[config.mk]
export PLATFORM = asap7
export DESIGN_NAME = pxl_result_collector
export DESIGN_NICKNAME = d
export VERILOG_FILES = /design/src/rtl/pxl_collector_pkg.sv /design/src/rtl/pxl_result_fifo.sv /design/src/rtl/pxl_result_collector.sv
export SDC_FILE = /design/constraint.sdc
export NUM_CORES = 1
export LEC_CHECK = 0
export BUFFER_PORTS_ARGS = -buffer_cell BUFx3_ASAP7_75t_R
export CAP_MARGIN = 10
export CORE_MARGIN = 1.2
export CORE_UTILIZATION = 30
export CORNER = WC
export CTS_CLUSTER_SIZE = 16
export DETAILED_ROUTE_END_ITERATION = 8
export SLEW_MARGIN = 20
export SYNTH_ARGS = -nofsm -noshare
export SYNTH_HDL_FRONTEND = slang
export SYNTH_SLANG_ARGS = --single-unit
[constraint.sdc]
# times in ps, capacitances in fF
create_clock -name wb_clk_i -period 1080 [get_ports wb_clk_i]
set_clock_uncertainty 20 [all_clocks]
set_input_delay 54 -clock wb_clk_i [delete_from_list [all_inputs] [get_ports wb_clk_i]]
set_output_delay 54 -clock wb_clk_i [all_outputs]
set_load 0.5 [all_outputs]
[src/rtl/pxl_collector_pkg.sv]
// Shared constants for the pixel result collector.
//   - Wishbone register word offsets (wbs_adr_i[3:2])
//   - CTRL / STATUS / DATA bit positions
//   - Layout of one 16-bit FIFO entry: {idx[7:0], kdone, 3'b0, q[3:0]}
package pxl_collector_pkg;

  localparam int ENTRY_W = 16;

  typedef enum logic [1:0] {
    REG_CTRL   = 2'd0,
    REG_STATUS = 2'd1,
    REG_DATA   = 2'd2,
    REG_RSVD   = 2'd3
  } reg_off_e;

  // CTRL bits
  localparam int CTRL_EN     = 0;
  localparam int CTRL_CLR    = 1;
  localparam int CTRL_IRQ_EN = 2;
  localparam int CTRL_TH_LSB = 3;
  localparam int CTRL_TH_MSB = 8;

  // STATUS bits
  localparam int ST_CNT_MSB = 6;
  localparam int ST_EMPTY   = 7;
  localparam int ST_FULL    = 8;
  localparam int ST_OVF     = 9;

  // DATA bits
  localparam int DATA_VALID = 31;

  // Entry fields
  localparam int IDX_MSB   = 15;
  localparam int IDX_LSB   = 8;
  localparam int KDONE_BIT = 7;
  localparam int Q_MSB     = 3;
  localparam int Q_LSB     = 0;

  function automatic logic [ENTRY_W-1:0] make_entry(input logic [7:0] idx,
                                                    input logic       kdone,
                                                    input logic [3:0] q);
    logic [ENTRY_W-1:0] e;
    e                  = '0;
    e[IDX_MSB:IDX_LSB] = idx;
    e[KDONE_BIT]       = kdone;
    e[Q_MSB:Q_LSB]     = q;
    return e;
  endfunction

endpackage

[src/rtl/pxl_result_fifo.sv]
// Synchronous FIFO holding captured pixel results.
// Ports:
//   clk, rst_n        clock, asynchronous active-low reset
//   flush             empties the FIFO; wins over push/pop in the same cycle
//   push, push_data   write request; accepted when not full or when a pop
//                     happens in the same cycle
//   pop               read request; ignored when empty (a same-cycle push
//                     is still kept)
//   head              entry at the read pointer (meaningful when !empty)
//   count, full, empty occupancy
module pxl_result_fifo #(
  parameter int DEPTH   = 16,
  parameter int ENTRY_W = 16
) (
  input  logic                       clk,
  input  logic                       rst_n,
  input  logic                       flush,
  input  logic                       push,
  input  logic [ENTRY_W-1:0]         push_data,
  input  logic                       pop,
  output logic [ENTRY_W-1:0]         head,
  output logic [$clog2(DEPTH):0]     count,
  output logic                       full,
  output logic                       empty
);

  localparam int AW = $clog2(DEPTH);
  localparam logic [AW:0] FULL_CNT = (AW+1)'(DEPTH);

  logic [ENTRY_W-1:0] mem [DEPTH];
  logic [AW-1:0]      wr_ptr;
  logic [AW-1:0]      rd_ptr;
  logic               push_ok;
  logic               pop_ok;

  assign full  = (count == FULL_CNT);
  assign empty = (count == '0);
  assign head  = mem[rd_ptr];

  // A pop frees a slot in the same cycle, so a push at full still fits.
  assign pop_ok  = pop & ~empty & ~flush;
  assign push_ok = push & ~flush & (~full | pop_ok);

  always_ff @(posedge clk or negedge rst_n) begin
    if (!rst_n) begin
      wr_ptr <= '0;
      rd_ptr <= '0;
      count  <= '0;
    end else if (flush) begin
      wr_ptr <= '0;
      rd_ptr <= '0;
      count  <= '0;
    end else begin
      if (push_ok) wr_ptr <= wr_ptr + AW'(1);
      if (pop_ok)  rd_ptr <= rd_ptr + AW'(1);
      case ({push_ok, pop_ok})
        2'b10:   count <= count + (AW+1)'(1);
        2'b01:   count <= count - (AW+1)'(1);
        default: count <= count;
      endcase
    end
  end

  // Storage needs no reset: pointers and count define what is valid.
  always_ff @(posedge clk) begin
    if (push_ok) mem[wr_ptr] <= push_data;
  end

endmodule

[src/rtl/pxl_result_collector.sv]
// Pixel result collector: captures each pixel-done event from the pixel FSM
// into a FIFO that firmware drains over Wishbone, with a threshold/overflow
// interrupt.
// Ports:
//   wb_clk_i, wb_rst_ni            clock, asynchronous active-low reset
//   wbs_cyc_i/stb_i/we_i/sel_i     Wishbone slave request
//   wbs_adr_i, wbs_dat_i           address, write data
//   wbs_ack_o, wbs_dat_o           acknowledge, read data
//   pxl_done_i, pxl_q_i            pixel done level and 4-bit result
//   kernel_done_i                  kernel complete flag
//   irq_o                          level interrupt
module pxl_result_collector
  import pxl_collector_pkg::*;
#(
  parameter int         DEPTH       = 16,
  parameter int         SYNC_STAGES = 2,
  parameter logic [3:0] BASE_NIB    = 4'h3,
  parameter logic [3:0] SUB_NIB     = 4'h1
) (
  input  logic        wb_clk_i,
  input  logic        wb_rst_ni,
  input  logic        wbs_stb_i,
  input  logic        wbs_cyc_i,
  input  logic        wbs_we_i,
  input  logic [3:0]  wbs_sel_i,
  input  logic [31:0] wbs_adr_i,
  input  logic [31:0] wbs_dat_i,
  output logic        wbs_ack_o,
  output logic [31:0] wbs_dat_o,
  input  logic        pxl_done_i,
  input  logic [3:0]  pxl_q_i,
  input  logic        kernel_done_i,
  output logic        irq_o
);

  localparam int AW = $clog2(DEPTH);

  // Synchronizers and edge detect
  logic [SYNC_STAGES-1:0] done_sync;
  logic [SYNC_STAGES-1:0] kd_sync;
  logic                   done_d;
  logic                   done_s;
  logic                   kd_s;
  logic                   evt;

  // Control / status
  logic       ctrl_en;
  logic       ctrl_irq_en;
  logic [5:0] ctrl_thresh;
  logic       ovf;
  logic [7:0] idx;

  // Capture stage
  logic               cap_valid;
  logic [ENTRY_W-1:0] cap_entry;

  // FIFO
  logic [ENTRY_W-1:0] fifo_head;
  logic [AW:0]        fifo_count;
  logic               fifo_full;
  logic               fifo_empty;
  logic [6:0]         count7;

  // Wishbone decode
  logic        adr_match;
  logic        access;
  reg_off_e    reg_sel;
  logic [3:0]  wstrb;
  logic        ctrl_wr_b0;
  logic        ctrl_wr_b1;
  logic        clr_now;
  logic        ovf_w1c;
  logic        pop;
  logic        push;
  logic        drop;
  logic        irq_cond;
  logic [31:0] rdata;

  assign done_s = done_sync[SYNC_STAGES-1];
  assign kd_s   = kd_sync[SYNC_STAGES-1];
  assign evt    = done_s & ~done_d & ctrl_en;

  always_ff @(posedge wb_clk_i or negedge wb_rst_ni) begin
    if (!wb_rst_ni) begin
      done_sync <= '0;
      kd_sync   <= '0;
      done_d    <= 1'b0;
    end else begin
      done_sync <= {done_sync[SYNC_STAGES-2:0], pxl_done_i};
      kd_sync   <= {kd_sync[SYNC_STAGES-2:0], kernel_done_i};
      done_d    <= done_s;
    end
  end

  // Handshake: a request is accepted in a cycle where cyc & stb are high,
  // the address matches and no ack is currently being returned. The ack
  // follows one cycle later for exactly one cycle, carrying the read data;
  // all side effects (pop, register write) land on that same clock edge.
  assign adr_match  = (wbs_adr_i[31:28] == BASE_NIB) && (wbs_adr_i[11:8] == SUB_NIB);
  assign access     = wbs_cyc_i & wbs_stb_i & adr_match & ~wbs_ack_o;
  assign reg_sel    = reg_off_e'(wbs_adr_i[3:2]);
  assign wstrb      = wbs_sel_i & {4{wbs_we_i}};
  assign ctrl_wr_b0 = access & (reg_sel == REG_CTRL) & wstrb[0];
  assign ctrl_wr_b1 = access & (reg_sel == REG_CTRL) & wstrb[1];
  assign clr_now    = ctrl_wr_b0 & wbs_dat_i[CTRL_CLR];
  assign ovf_w1c    = access & (reg_sel == REG_STATUS) & wstrb[1] & wbs_dat_i[ST_OVF];
  assign pop        = access & ~wbs_we_i & (reg_sel == REG_DATA);

  // A captured entry pushes one cycle after the edge. If the FIFO is full
  // and no pop frees a slot, it is dropped and flagged.
  assign push = cap_valid & ~clr_now;
  assign drop = push & fifo_full & ~pop;

  pxl_result_fifo #(
    .DEPTH   (DEPTH),
    .ENTRY_W (ENTRY_W)
  ) u_fifo (
    .clk       (wb_clk_i),
    .rst_n     (wb_rst_ni),
    .flush     (clr_now),
    .push      (push),
    .push_data (cap_entry),
    .pop       (pop),
    .head      (fifo_head),
    .count     (fifo_count),
    .full      (fifo_full),
    .empty     (fifo_empty)
  );

  assign count7   = 7'(fifo_count);
  assign irq_cond = ctrl_irq_en &
                    (((ctrl_thresh != 6'd0) && (count7 >= {1'b0, ctrl_thresh})) | ovf);

  always_ff @(posedge wb_clk_i or negedge wb_rst_ni) begin
    if (!wb_rst_ni) begin
      cap_valid <= 1'b0;
      cap_entry <= '0;
      idx       <= 8'd0;
    end else if (clr_now) begin
      cap_valid <= 1'b0;
      idx       <= 8'd0;
    end else begin
      cap_valid <= evt;
      if (evt) begin
        cap_entry <= make_entry(idx, kd_s, pxl_q_i);
        idx       <= idx + 8'd1;  // counts dropped events too
      end
    end
  end

  always_ff @(posedge wb_clk_i or negedge wb_rst_ni) begin
    if (!wb_rst_ni) begin
      ctrl_en     <= 1'b0;
      ctrl_irq_en <= 1'b0;
      ctrl_thresh <= 6'd0;
      ovf         <= 1'b0;
      irq_o       <= 1'b0;
    end else begin
      if (ctrl_wr_b0) begin
        ctrl_en          <= wbs_dat_i[CTRL_EN];
        ctrl_irq_en      <= wbs_dat_i[CTRL_IRQ_EN];
        ctrl_thresh[4:0] <= wbs_dat_i[7:CTRL_TH_LSB];
      end
      if (ctrl_wr_b1) ctrl_thresh[5] <= wbs_dat_i[CTRL_TH_MSB];
      // A fresh overflow wins over a same-cycle W1C so it is never lost.
      if (clr_now)      ovf <= 1'b0;
      else if (drop)    ovf <= 1'b1;
      else if (ovf_w1c) ovf <= 1'b0;
      irq_o <= irq_cond;
    end
  end

  always_comb begin
    rdata = '0;
    case (reg_sel)
      REG_CTRL: begin
        rdata[CTRL_EN]                 = ctrl_en;
        rdata[CTRL_IRQ_EN]             = ctrl_irq_en;
        rdata[CTRL_TH_MSB:CTRL_TH_LSB] = ctrl_thresh;
      end
      REG_STATUS: begin
        rdata[ST_CNT_MSB:0] = count7;
        rdata[ST_EMPTY]     = fifo_empty;
        rdata[ST_FULL]      = fifo_full;
        rdata[ST_OVF]       = ovf;
      end
      REG_DATA: begin
        if (!fifo_empty) begin
          rdata[DATA_VALID]     = 1'b1;
          rdata[ENTRY_W-1:0]    = fifo_head;
        end
      end
      default: rdata = '0;
    endcase
  end

  always_ff @(posedge wb_clk_i or negedge wb_rst_ni) begin
    if (!wb_rst_ni) begin
      wbs_ack_o <= 1'b0;
      wbs_dat_o <= '0;
    end else begin
      wbs_ack_o <= access;
      wbs_dat_o <= (access && !wbs_we_i) ? rdata : 32'd0;
    end
  end

  logic unused_bits;
  assign unused_bits = ^{wbs_adr_i[27:12], wbs_adr_i[7:4], wbs_adr_i[1:0],
                         wbs_dat_i[31:10], wstrb[3:2]};

endmodule

==> results of run 1 <==
## per-stage QoR
| stage | util [%] | setup WS [ps] | hold WS [ps] |
|---|---|---|---|
| global route | 33.0 | 428 | 1.18 |
| detailed placement | 31.1 | 438 | 38.8 |
| global placement | 31.1 | 445 | 38.8 |
| CTS | 32.8 | 453 | 3.84 |
| finish | 33.0 | 446 | 2.15 |
| floorplan | - | 588 | 5.75 |
## cells in the final DEF (no fill, tap or decap), types with 2 or more instances in the layout
master and n:
OR3x1_ASAP7_75t_R 58, XOR2x2_ASAP7_75t_R 3, AO32x1_ASAP7_75t_R 3, OR5x1_ASAP7_75t_R 5
BUFx6f_ASAP7_75t_R 2, TIEHIx1_ASAP7_75t_R 68, BUFx5_ASAP7_75t_R 3, AND4x2_ASAP7_75t_R 9
BUFx2_ASAP7_75t_R 80, BUFx4f_ASAP7_75t_R 3, AND2x4_ASAP7_75t_R 2, AND3x1_ASAP7_75t_R 43
AND4x1_ASAP7_75t_R 8, BUFx16f_ASAP7_75t_R 19, OAI21x1_ASAP7_75t_R 5, OA211x2_ASAP7_75t_R 111
DFFHQNx1_ASAP7_75t_R 208, NAND2x1_ASAP7_75t_R 121, OA21x2_ASAP7_75t_R 18, OR4x1_ASAP7_75t_R 22
AND5x2_ASAP7_75t_R 5, BUFx8_ASAP7_75t_R 3, DFFASRHQNx1_ASAP7_75t_R 68, OAI22x1_ASAP7_75t_R 3
AOI21x1_ASAP7_75t_R 219, AND2x2_ASAP7_75t_R 233, XNOR2x2_ASAP7_75t_R 4, AND5x1_ASAP7_75t_R 3
BUFx3_ASAP7_75t_R 52, INVx1_ASAP7_75t_R 157, AO221x1_ASAP7_75t_R 2, AND3x2_ASAP7_75t_R 3
OR2x2_ASAP7_75t_R 11, AO21x1_ASAP7_75t_R 41, NOR2x1_ASAP7_75t_R 14, TIELOx1_ASAP7_75t_R 15
## power by group through the flow
stage	Combinational, mW	Clock, mW	Sequential, mW
global route	0.326	0.201	0.454
floorplan	0.297	0	0.437
finish	0.310	0.191	0.448
global placement	0.302	0	0.453
detailed placement	0.306	0	0.455
CTS	0.310	0.193	0.448
## metal layers
layer / part of all wire [%] / GRT usage (%) / up-vias
M2: 40 / 16.3 / 7865
M7: 0 / 0 / -
M1: - / - / 5164
M3: 48 / 13.6 / 686
M5: 3.7 / 1.70 / 0
M4: 8.2 / 1.17 / 116
M6: 0 / 0 / 0
## cell families (layout without fill, tap and decap cells)
family,after synthesis,in the layout,share of synthesized area [%]
simple gates,538,538,24.3
compound gates,406,406,22.8
buf+inv,300,325,9.76
flops,276,276,42.5
xor+xnor,7,7,0.552
other cells,2,83,0.0430
fa+ha+maj,1,1,0.0646
## critical path, stage by stage (launching register included)
cell,delay (ps)
DFFASRHQNx1_ASAP7_75t_R,151
AND4x1_ASAP7_75t_R,88
NAND2x1_ASAP7_75t_R,31
AOI21x1_ASAP7_75t_R,103
OR4x1_ASAP7_75t_R,134
AND2x2_ASAP7_75t_R,64
AOI21x1_ASAP7_75t_R,14
## what timing repair did
action / CTS / global route
setup buffers: 0 / 0
hold buffers: 56 / 1
endpoints found under the hold margin: 48 / 7
## cell type report
class | instances | area, sq um | area share, %
clock buffer | 29 | 6.93 | 3.15
clock inverter | 2 | 0.467 | 0.212
inverter | 159 | 7.00 | 3.18
multi-input combinational | 952 | 96.9 | 44.1
sequential | 276 | 86.4 | 39.3
tap | 238 | 6.94 | 3.16
tie | 83 | 3.63 | 1.65
timing repair buffer | 135 | 11.5 | 5.25
## registers in the layout (all words and copies together) (netlist names), 2 cells and up
register,count
u_fifo.count,5
kd_sync,2
ctrl_thresh,6
u_fifo.wr_ptr,4
wbs_dat_o,17
u_fifo.rd_ptr,4
cap_entry,13
u_fifo.mem,208
done_sync,2
idx,8
## worst paths after layout
path                                endpoint       startpoint  slack (ps)
max                        u_fifo.mem[11][1]  u_fifo.count[1]         446
min                            wbs_dat_o[31]        wb_rst_ni           2
max reg2reg                u_fifo.mem[11][1]  u_fifo.count[1]         446
min reg2reg                       kd_sync[1]       kd_sync[0]          50
max in group asynchronous       cap_entry[8]        wb_rst_ni         910
min in group wb_clk_i             kd_sync[0]    kernel_done_i           9
==> metrics.txt, run 1 <==
# TYPE chip_impl_metric gauge
chip_impl_metric{name="required",unit="ps"} 1168
chip_impl_metric{name="rows",unit=""} 95
chip_impl_metric{name="number_of_global_route_vias_before_repair",unit=""} 12600
chip_impl_metric{name="global_route.overflow_total",unit=""} 0
chip_impl_metric{name="first_pass_grt_wire_length",unit="mm"} 6.90
chip_impl_metric{name="core-area",unit="sq um"} 666
chip_impl_metric{name="fraction_of_final_layout_cells_with_drive_strength_greater_than_1",unit="%"} 35.0
chip_impl_metric{name="number_of_top_level_pins",unit=""} 113
chip_impl_info{name="run_status",value="finished clean"} 1
chip_impl_metric{name="avgViaCountPerCell",unit=""} 7.38
chip_impl_info{name="rsz0062_at_grt",value="no"} 1
chip_impl_metric{name="combPwrFrac",unit="%"} 32.7
chip_impl_metric{name="number_of_storage_elements_in_the_synthesis_netlist",unit=""} 276
chip_impl_metric{name="overall_die_area",unit="sq um"} 808
chip_impl_metric{name="report.final.slew_viol_count",unit=""} 0
chip_impl_metric{name="synth.yosys.warnings",unit=""} 1
chip_impl_metric{name="area_growth_syn_to_layout",unit="%"} 8.15
chip_impl_metric{name="share_of_the_cycle_needed_by_the_critical_path_after_routing",unit="%"} 58.7
chip_impl_metric{name="cts.htree.levels",unit=""} 1
chip_impl_metric{name="tightest_slew",unit="ps"} 246
chip_impl_metric{name="antennaDiodeCount",unit=""} 0
chip_impl_metric{name="netlist_instances",unit=""} 1530
chip_impl_metric{name="drtAntennaViolNets",unit=""} 0
chip_impl_metric{name="total_power",unit="mW"} 0.949
chip_impl_info{name="post-synth-top-area-cell",value="DFFHQNx1_ASAP7_75t_R"} 1
chip_impl_info{name="worst_setup_path_start_kind",value="flop"} 1
chip_impl_metric{name="worstRegToRegCells",unit=""} 6
chip_impl_metric{name="power.share.clock",unit="%"} 20.1
chip_impl_metric{name="detailedRoute.firstIterationViolations",unit=""} 314
chip_impl_metric{name="largest_net_degree_at_the_start_of_global_routing",unit=""} 90
chip_impl_metric{name="die_h",unit="microns"} 28.4
chip_impl_metric{name="m4_wirelength",unit="microns"} 381
chip_impl_metric{name="int_power",unit="mW"} 0.658
chip_impl_metric{name="power.ir.vdd_worst",unit="mV"} 1.32
chip_impl_metric{name="post_cts_resized",unit=""} 0
chip_impl_metric{name="worstSkewPairLatency",unit="ps"} 131
chip_impl_metric{name="m2Wirelength",unit="mm"} 1.86
chip_impl_info{name="yosys-top-cells-area",value="DFFHQNx1_ASAP7_75t_R, DFFASRHQNx1_ASAP7_75t_R, AOI21x1_ASAP7_75t_R, AND2x2_ASAP7_75t_R, OA211x2_ASAP7_75t_R"} 1
chip_impl_metric{name="placed_area",unit="sq um"} 207
chip_impl_metric{name="place.gp.congestion",unit=""} 0.574
chip_impl_metric{name="setup-tns-final",unit="ps"} 0
chip_impl_metric{name="place.detailed.instances",unit=""} 1782
chip_impl_metric{name="post_synthesis_cell_area",unit="sq um"} 203
chip_impl_metric{name="cts-buffers-inserted",unit=""} 21
chip_impl_metric{name="synth-async-reset-ratio",unit="%"} 24.6
chip_impl_info{name="path_class",value="flop to flop"} 1
chip_impl_metric{name="clock_tree.buffer_depth",unit=""} 3
chip_impl_metric{name="finalInstanceArea",unit="sq um"} 220
chip_impl_metric{name="maxCapViolCount",unit=""} 0
chip_impl_info{name="hp-class",value="input pin to async pin"} 1
chip_impl_metric{name="gr-usage-all-layers",unit="%"} 6.73
chip_impl_metric{name="netSwitchingPower",unit="mW"} 0.288
chip_impl_metric{name="hold_viol",unit=""} 0
chip_impl_metric{name="leakagePower",unit="nW"} 2510
chip_impl_metric{name="drt-pass1-iter-count",unit=""} 4
chip_impl_metric{name="critical_path_peak_fanout",unit=""} 20
chip_impl_metric{name="arrival",unit="ps"} 722
chip_impl_metric{name="cts_sinks",unit=""} 276
chip_impl_metric{name="detailedPlacementHpwl",unit="mm"} 2.96
chip_impl_info{name="synth_top_cells_by_count",value="AND2x2_ASAP7_75t_R, AOI21x1_ASAP7_75t_R, DFFHQNx1_ASAP7_75t_R, INVx1_ASAP7_75t_R, NAND2x1_ASAP7_75t_R"} 1
chip_impl_metric{name="floorplan.initialDensity",unit="%"} 30.5
chip_impl_metric{name="wl_per_cell",unit="microns"} 2.47
chip_impl_info{name="yosys.cell_count.top_type",value="AND2x2_ASAP7_75t_R"} 1
chip_impl_metric{name="layout.filler_cells",unit=""} 3122
chip_impl_metric{name="worst_slew_slack_as_a_fraction_of_its_limit",unit="%"} 23.1
chip_impl_info{name="synthFlopType",value="DFFHQNx1_ASAP7_75t_R"} 1
chip_impl_info{name="clock_tree_from_tritoncts",value="built"} 1
chip_impl_metric{name="dieWidth",unit="microns"} 28.4
chip_impl_info{name="clock-root-buffer",value="BUFx8_ASAP7_75t_R"} 1
chip_impl_metric{name="cts.clk_slew.worst_paths",unit="ps"} 20
chip_impl_metric{name="post_route_drc",unit=""} 0
chip_impl_metric{name="finalSetupViolations",unit=""} 0
chip_impl_metric{name="routed-via-count",unit=""} 13800
chip_impl_metric{name="finalWorstPathRequiredPeriod",unit="ps"} 634
chip_impl_metric{name="switching_share",unit="%"} 30.3
chip_impl_metric{name="finalWirelength",unit="mm"} 4.62
chip_impl_metric{name="synth_sequential_area_ratio",unit="%"} 42.5
chip_impl_metric{name="buffer_ports.inserted",unit=""} 51
chip_impl_metric{name="post_layout_nonfiller_instances",unit=""} 1874
chip_impl_metric{name="power_frac_seq",unit="%"} 47.2
chip_impl_metric{name="wl_m3",unit="mm"} 2.21
chip_impl_metric{name="synth.distinct_cells",unit=""} 41
chip_impl_metric{name="avgSynthCellArea",unit="sq um"} 0.133
chip_impl_metric{name="max_freq",unit="MHz"} 1580
chip_impl_metric{name="synth_top_area_share",unit="%"} 29.8
chip_impl_info{name="critical_path.endpoint_type",value="flop"} 1
chip_impl_metric{name="fin_nets",unit=""} 1707
chip_impl_metric{name="pwr_density_cell",unit="nW/um^2"} 4320
Note: power is estimated with default switching activity, not from simulation.
==> inputs of run 2 (changes only) <==
Settings changed: ABC_AREA from default to 1.
Clock period 1080 ps to 520 ps, I/O delays scaled along.
==> run 2 against run 1 <==
  * The flow now finishes with violations (negative setup slack)
  * Cell area is 11% higher
  * Worst setup slack worse by 470 ps
  * Count of clock-buffer cells in the layout is 1 lower
  * Synthesized area is 2.7% higher
  * Sequential cell count stayed put
  * Critical endpoint is now u_fifo.mem[8][0]
  * Wire length is 5.6% higher
  * Largest power group unchanged
==> metrics.txt, run 2 <==
# TYPE chip_impl_metric gauge
chip_impl_info{name="crit-reg2reg-launch",value="wbs_ack_o"} 1
chip_impl_metric{name="power_frac_seq",unit="%"} 51.3
chip_impl_metric{name="cts-buffers-inserted",unit=""} 21
chip_impl_metric{name="dieWidth",unit="microns"} 28.8
chip_impl_metric{name="hold_depth",unit=""} 6
chip_impl_metric{name="synth_top_area_share",unit="%"} 29.0
chip_impl_metric{name="layout_setup_ws",unit="ps"} -25.9
chip_impl_metric{name="finalSetupViolations",unit=""} 197
chip_impl_info{name="worst_setup_path_start_kind",value="flop"} 1
chip_impl_metric{name="leakagePower",unit="nW"} 3610
chip_impl_metric{name="synth.distinct_cells",unit=""} 39
chip_impl_metric{name="cts_sinks",unit=""} 276
chip_impl_metric{name="die_h",unit="microns"} 28.8
chip_impl_metric{name="post_layout_nonfiller_instances",unit=""} 2106
chip_impl_metric{name="netSwitchingPower",unit="mW"} 0.202
chip_impl_metric{name="overall_die_area",unit="sq um"} 828
chip_impl_metric{name="flip_flop_count_of_the_largest_register_after_layout",unit=""} 208
chip_impl_info{name="clock-root-buffer",value="BUFx8_ASAP7_75t_R"} 1
chip_impl_metric{name="detailedRoute.firstIterationViolations",unit=""} 201
chip_impl_metric{name="first_pass_grt_wire_length",unit="mm"} 7.34
chip_impl_metric{name="avgViaCountPerCell",unit=""} 7.11
chip_impl_metric{name="antennaDiodeCount",unit=""} 0
chip_impl_metric{name="floorplan.initialDensity",unit="%"} 30.3
chip_impl_info{name="path_class",value="flop to flop"} 1
chip_impl_metric{name="finalWirelength",unit="mm"} 4.88
chip_impl_metric{name="netlist_instances",unit=""} 1613
chip_impl_info{name="hp-class",value="input pin to flop"} 1
chip_impl_metric{name="finalWorstPathRequiredPeriod",unit="ps"} 546
chip_impl_metric{name="hold_viol",unit=""} 0
chip_impl_metric{name="cts.htree.levels",unit=""} 1
chip_impl_metric{name="synth_sequential_area_ratio",unit="%"} 41.4
chip_impl_info{name="most_frequent_cells_in_the_layout",value="OAI21x1_ASAP7_75t_R, INVx1_ASAP7_75t_R, DFFHQNx1_ASAP7_75t_R"} 1
chip_impl_info{name="yosys.cell_count.top_type",value="OAI21x1_ASAP7_75t_R"} 1
chip_impl_info{name="synthFlopType",value="DFFHQNx1_ASAP7_75t_R"} 1
chip_impl_metric{name="combPwrFrac",unit="%"} 4.5
chip_impl_metric{name="detailedPlacementHpwl",unit="mm"} 3.41
chip_impl_metric{name="pwr_density_cell",unit="nW/um^2"} 3650
chip_impl_metric{name="cts.clk_slew.worst_paths",unit="ps"} 22
chip_impl_metric{name="core-area",unit="sq um"} 689
chip_impl_metric{name="drt-pass1-iter-count",unit=""} 4
chip_impl_metric{name="grt_util_m3",unit="%"} 14.5
chip_impl_metric{name="required",unit="ps"} 595
chip_impl_metric{name="post_route_drc",unit=""} 0
chip_impl_info{name="synth_top_cells_by_count",value="OAI21x1_ASAP7_75t_R, INVx1_ASAP7_75t_R, DFFHQNx1_ASAP7_75t_R, BUFx2_ASAP7_75t_R, AO21x1_ASAP7_75t_R"} 1
chip_impl_metric{name="use_m2",unit="%"} 16.7
chip_impl_info{name="run_status",value="finished, violations left"} 1
chip_impl_metric{name="worstSkewPairLatency",unit="ps"} 132
chip_impl_metric{name="fin_nets",unit=""} 1935
chip_impl_metric{name="worst_slew_slack_as_a_fraction_of_its_limit",unit="%"} 39.5
chip_impl_metric{name="fraction_of_final_layout_cells_with_drive_strength_greater_than_1",unit="%"} 25.6
chip_impl_metric{name="global_route.usage.m4",unit="%"} 1.08
chip_impl_metric{name="number_of_global_route_vias_before_repair",unit=""} 13400
chip_impl_metric{name="placed_area",unit="sq um"} 225
chip_impl_info{name="largest_register",value="u_fifo.mem"} 1
chip_impl_metric{name="arrival",unit="ps"} 621
chip_impl_info{name="yosys-top-cells-area",value="DFFHQNx1_ASAP7_75t_R, OAI21x1_ASAP7_75t_R, DFFASRHQNx1_ASAP7_75t_R, INVx1_ASAP7_75t_R, AO21x1_ASAP7_75t_R"} 1
chip_impl_metric{name="maxCapViolCount",unit=""} 0
chip_impl_metric{name="int_power",unit="mW"} 0.686
chip_impl_metric{name="post-place-ws",unit="ps"} -25.6
chip_impl_metric{name="report.final.slew_viol_count",unit=""} 0
chip_impl_metric{name="tightest_slew",unit="ps"} 194
chip_impl_metric{name="setup-tns-final",unit="ps"} -2728
chip_impl_info{name="clock_tree_from_tritoncts",value="built"} 1
chip_impl_metric{name="power.share.clock",unit="%"} 44.2
chip_impl_info{name="reg.largest.list",value="u_fifo.mem (208), wbs_dat_o (17), cap_entry (13)"} 1
chip_impl_metric{name="rows",unit=""} 97
chip_impl_metric{name="area_growth_syn_to_layout",unit="%"} 16.9
chip_impl_metric{name="finalInstanceArea",unit="sq um"} 244
chip_impl_info{name="holdPathEnd",value="wbs_dat_o[8]"} 1
chip_impl_metric{name="wl_per_cell",unit="microns"} 2.32
chip_impl_info{name="post-synth-top-area-cell",value="DFFHQNx1_ASAP7_75t_R"} 1
chip_impl_metric{name="clock_tree.buffer_depth",unit=""} 3
chip_impl_metric{name="switching_share",unit="%"} 22.7
chip_impl_info{name="rsz0062_at_grt",value="yes"} 1
chip_impl_info{name="critical_path.endpoint_type",value="flop"} 1
chip_impl_info{name="min_from",value="wbs_adr_i[2]"} 1
chip_impl_metric{name="buffer_ports.inserted",unit=""} 51
chip_impl_metric{name="max_freq",unit="MHz"} 1830
chip_impl_info{name="failed_checks",value="negative setup slack"} 1
chip_impl_info{name="r2r-end",value="u_fifo.mem[8][0]"} 1
chip_impl_metric{name="synth-async-reset-ratio",unit="%"} 24.6
chip_impl_metric{name="critical_path_peak_fanout",unit=""} 22
chip_impl_metric{name="global_route.overflow_total",unit=""} 0
chip_impl_metric{name="avgSynthCellArea",unit="sq um"} 0.129
chip_impl_metric{name="routed-via-count",unit=""} 15000
chip_impl_metric{name="drtAntennaViolNets",unit=""} 0
chip_impl_metric{name="number_of_top_level_pins",unit=""} 113
chip_impl_metric{name="worstRegToRegCells",unit=""} 12
chip_impl_metric{name="place.detailed.instances",unit=""} 1968
chip_impl_metric{name="worst_r2r_setup_slack",unit="ps"} -26
chip_impl_metric{name="gr-usage-all-layers",unit="%"} 6.86
chip_impl_metric{name="total_power",unit="mW"} 0.892
chip_impl_metric{name="post_synthesis_cell_area",unit="sq um"} 209
chip_impl_metric{name="power.ir.vdd_worst",unit="mV"} 2.01
chip_impl_metric{name="number_of_storage_elements_in_the_synthesis_netlist",unit=""} 276
chip_impl_info{name="grt_most_used_layer",value="M2"} 1
chip_impl_metric{name="synth.yosys.warnings",unit=""} 1
chip_impl_metric{name="place.gp.congestion",unit=""} 0.585
chip_impl_metric{name="share_of_the_cycle_needed_by_the_critical_path_after_routing",unit="%"} 105
chip_impl_metric{name="largest_net_degree_at_the_start_of_global_routing",unit=""} 51
chip_impl_info{name="layout_commonest_cell",value="OAI21x1_ASAP7_75t_R"} 1
## run 2: cell types whose count changed after synthesis, sizes merged, moves of 24 or more
cell	before	now
OA21	18	96
OR3	58	32
OA211	111	5
NOR2	14	44
AO221	2	26
OAI21	5	407
AO21	41	113
AOI21	219	9
AND2	235	13
INV	159	290
NAND2	121	69
## run 2: worst max-delay path: stages, from the launching register on
cell and delay (ps):
DFFASRHQNx1_ASAP7_75t_R 86, AND2x2_ASAP7_75t_R 38, NAND2x2_ASAP7_75t_R 17, NOR3x2_ASAP7_75t_R 23
NAND2x2_ASAP7_75t_R 16, OR4x1_ASAP7_75t_R 66, NAND2x2_ASAP7_75t_R 29, NOR2x2_ASAP7_75t_R 42
NAND2x2_ASAP7_75t_R 46, BUFx6f_ASAP7_75t_R 37, BUFx12f_ASAP7_75t_R 33, OAI21x1_ASAP7_75t_R 25
OAI21x1_ASAP7_75t_R 14
## run 2: power groups by stage
| stage | combinational, mW | clock, mW | sequential (mW) |
|---|---|---|---|
| 6_report | 0.0404 | 0.394 | 0.457 |
| 5_1_grt | 0.0425 | 0.413 | 0.456 |
| 4_1_cts | 0.0399 | 0.398 | 0.457 |
| 3_5_place_dp | 0.0330 | 0 | 0.470 |
| 3_3_place_gp | 0.0329 | 0 | 0.470 |
| 2_1_floorplan | 0.0234 | 0 | 0.470 |
## run 2: worst max-delay path by stage
stage / startpoint / end
finish: wbs_ack_o / u_fifo.mem[8][0]
global placement: wbs_ack_o / u_fifo.count[3]
CTS: wbs_ack_o / u_fifo.mem[11][8]
global route: wbs_ack_o / u_fifo.mem[8][0]
floorplan: wbs_ack_o / u_fifo.mem[13][10]
detailed placement: wbs_ack_o / u_fifo.count[3]
## run 2: per-layer routing
metal	vias up	wire, microns
M1	5673	-
M7	-	0
M6	0	0
M2	8415	1950
M5	2	92
M3	797	2410
M4	92	423
## run 2: logic make-up (layout without fill, tap and decap cells)
family	after synthesis	after routing	synth area share (%)
buffers and inverters	437	606	11.7
xor gates and xnor gates	7	7	0.538
other	2	83	0.0419
and+or+nand+nor	204	204	9.56
adders and majority gates	2	2	0.126
AOI/OAI and AO/OA	685	685	36.6
DFF	276	276	41.4
## run 2: repair_timing
item | 4_1_cts | 5_1_grt
gates cloned | 3 | 5
setup buffers | 10 | 7
pin swaps | 5 | 10
hold buffers | 86 | 0
endpoints found under the hold margin | 81 | 0
setup endpoints to repair | 213 | 229
## run 2: cell type report
type / count / area (sq um)
Timing Repair Buffer: 286 / 28.1
Clock buffer: 28 / 6.81
Inverter: 290 / 13.0
Multi-Input combinational cell: 898 / 98.4
Fill cell: 3172 / 445
Sequential cell: 276 / 86.4
Tie cell: 83 / 3.63
Clock inverter: 2 / 0.496
Tap cell: 243 / 7.09
## run 2: metrics by stage
stage                     hold slack (ps)  utilization, %
after floorplan                     -22.2               -
after global placement               10.7            32.7
after detailed placement             10.7            32.7
after CTS                            3.04            35.2
after global routing                 6.39            35.4
final                                7.90            35.4
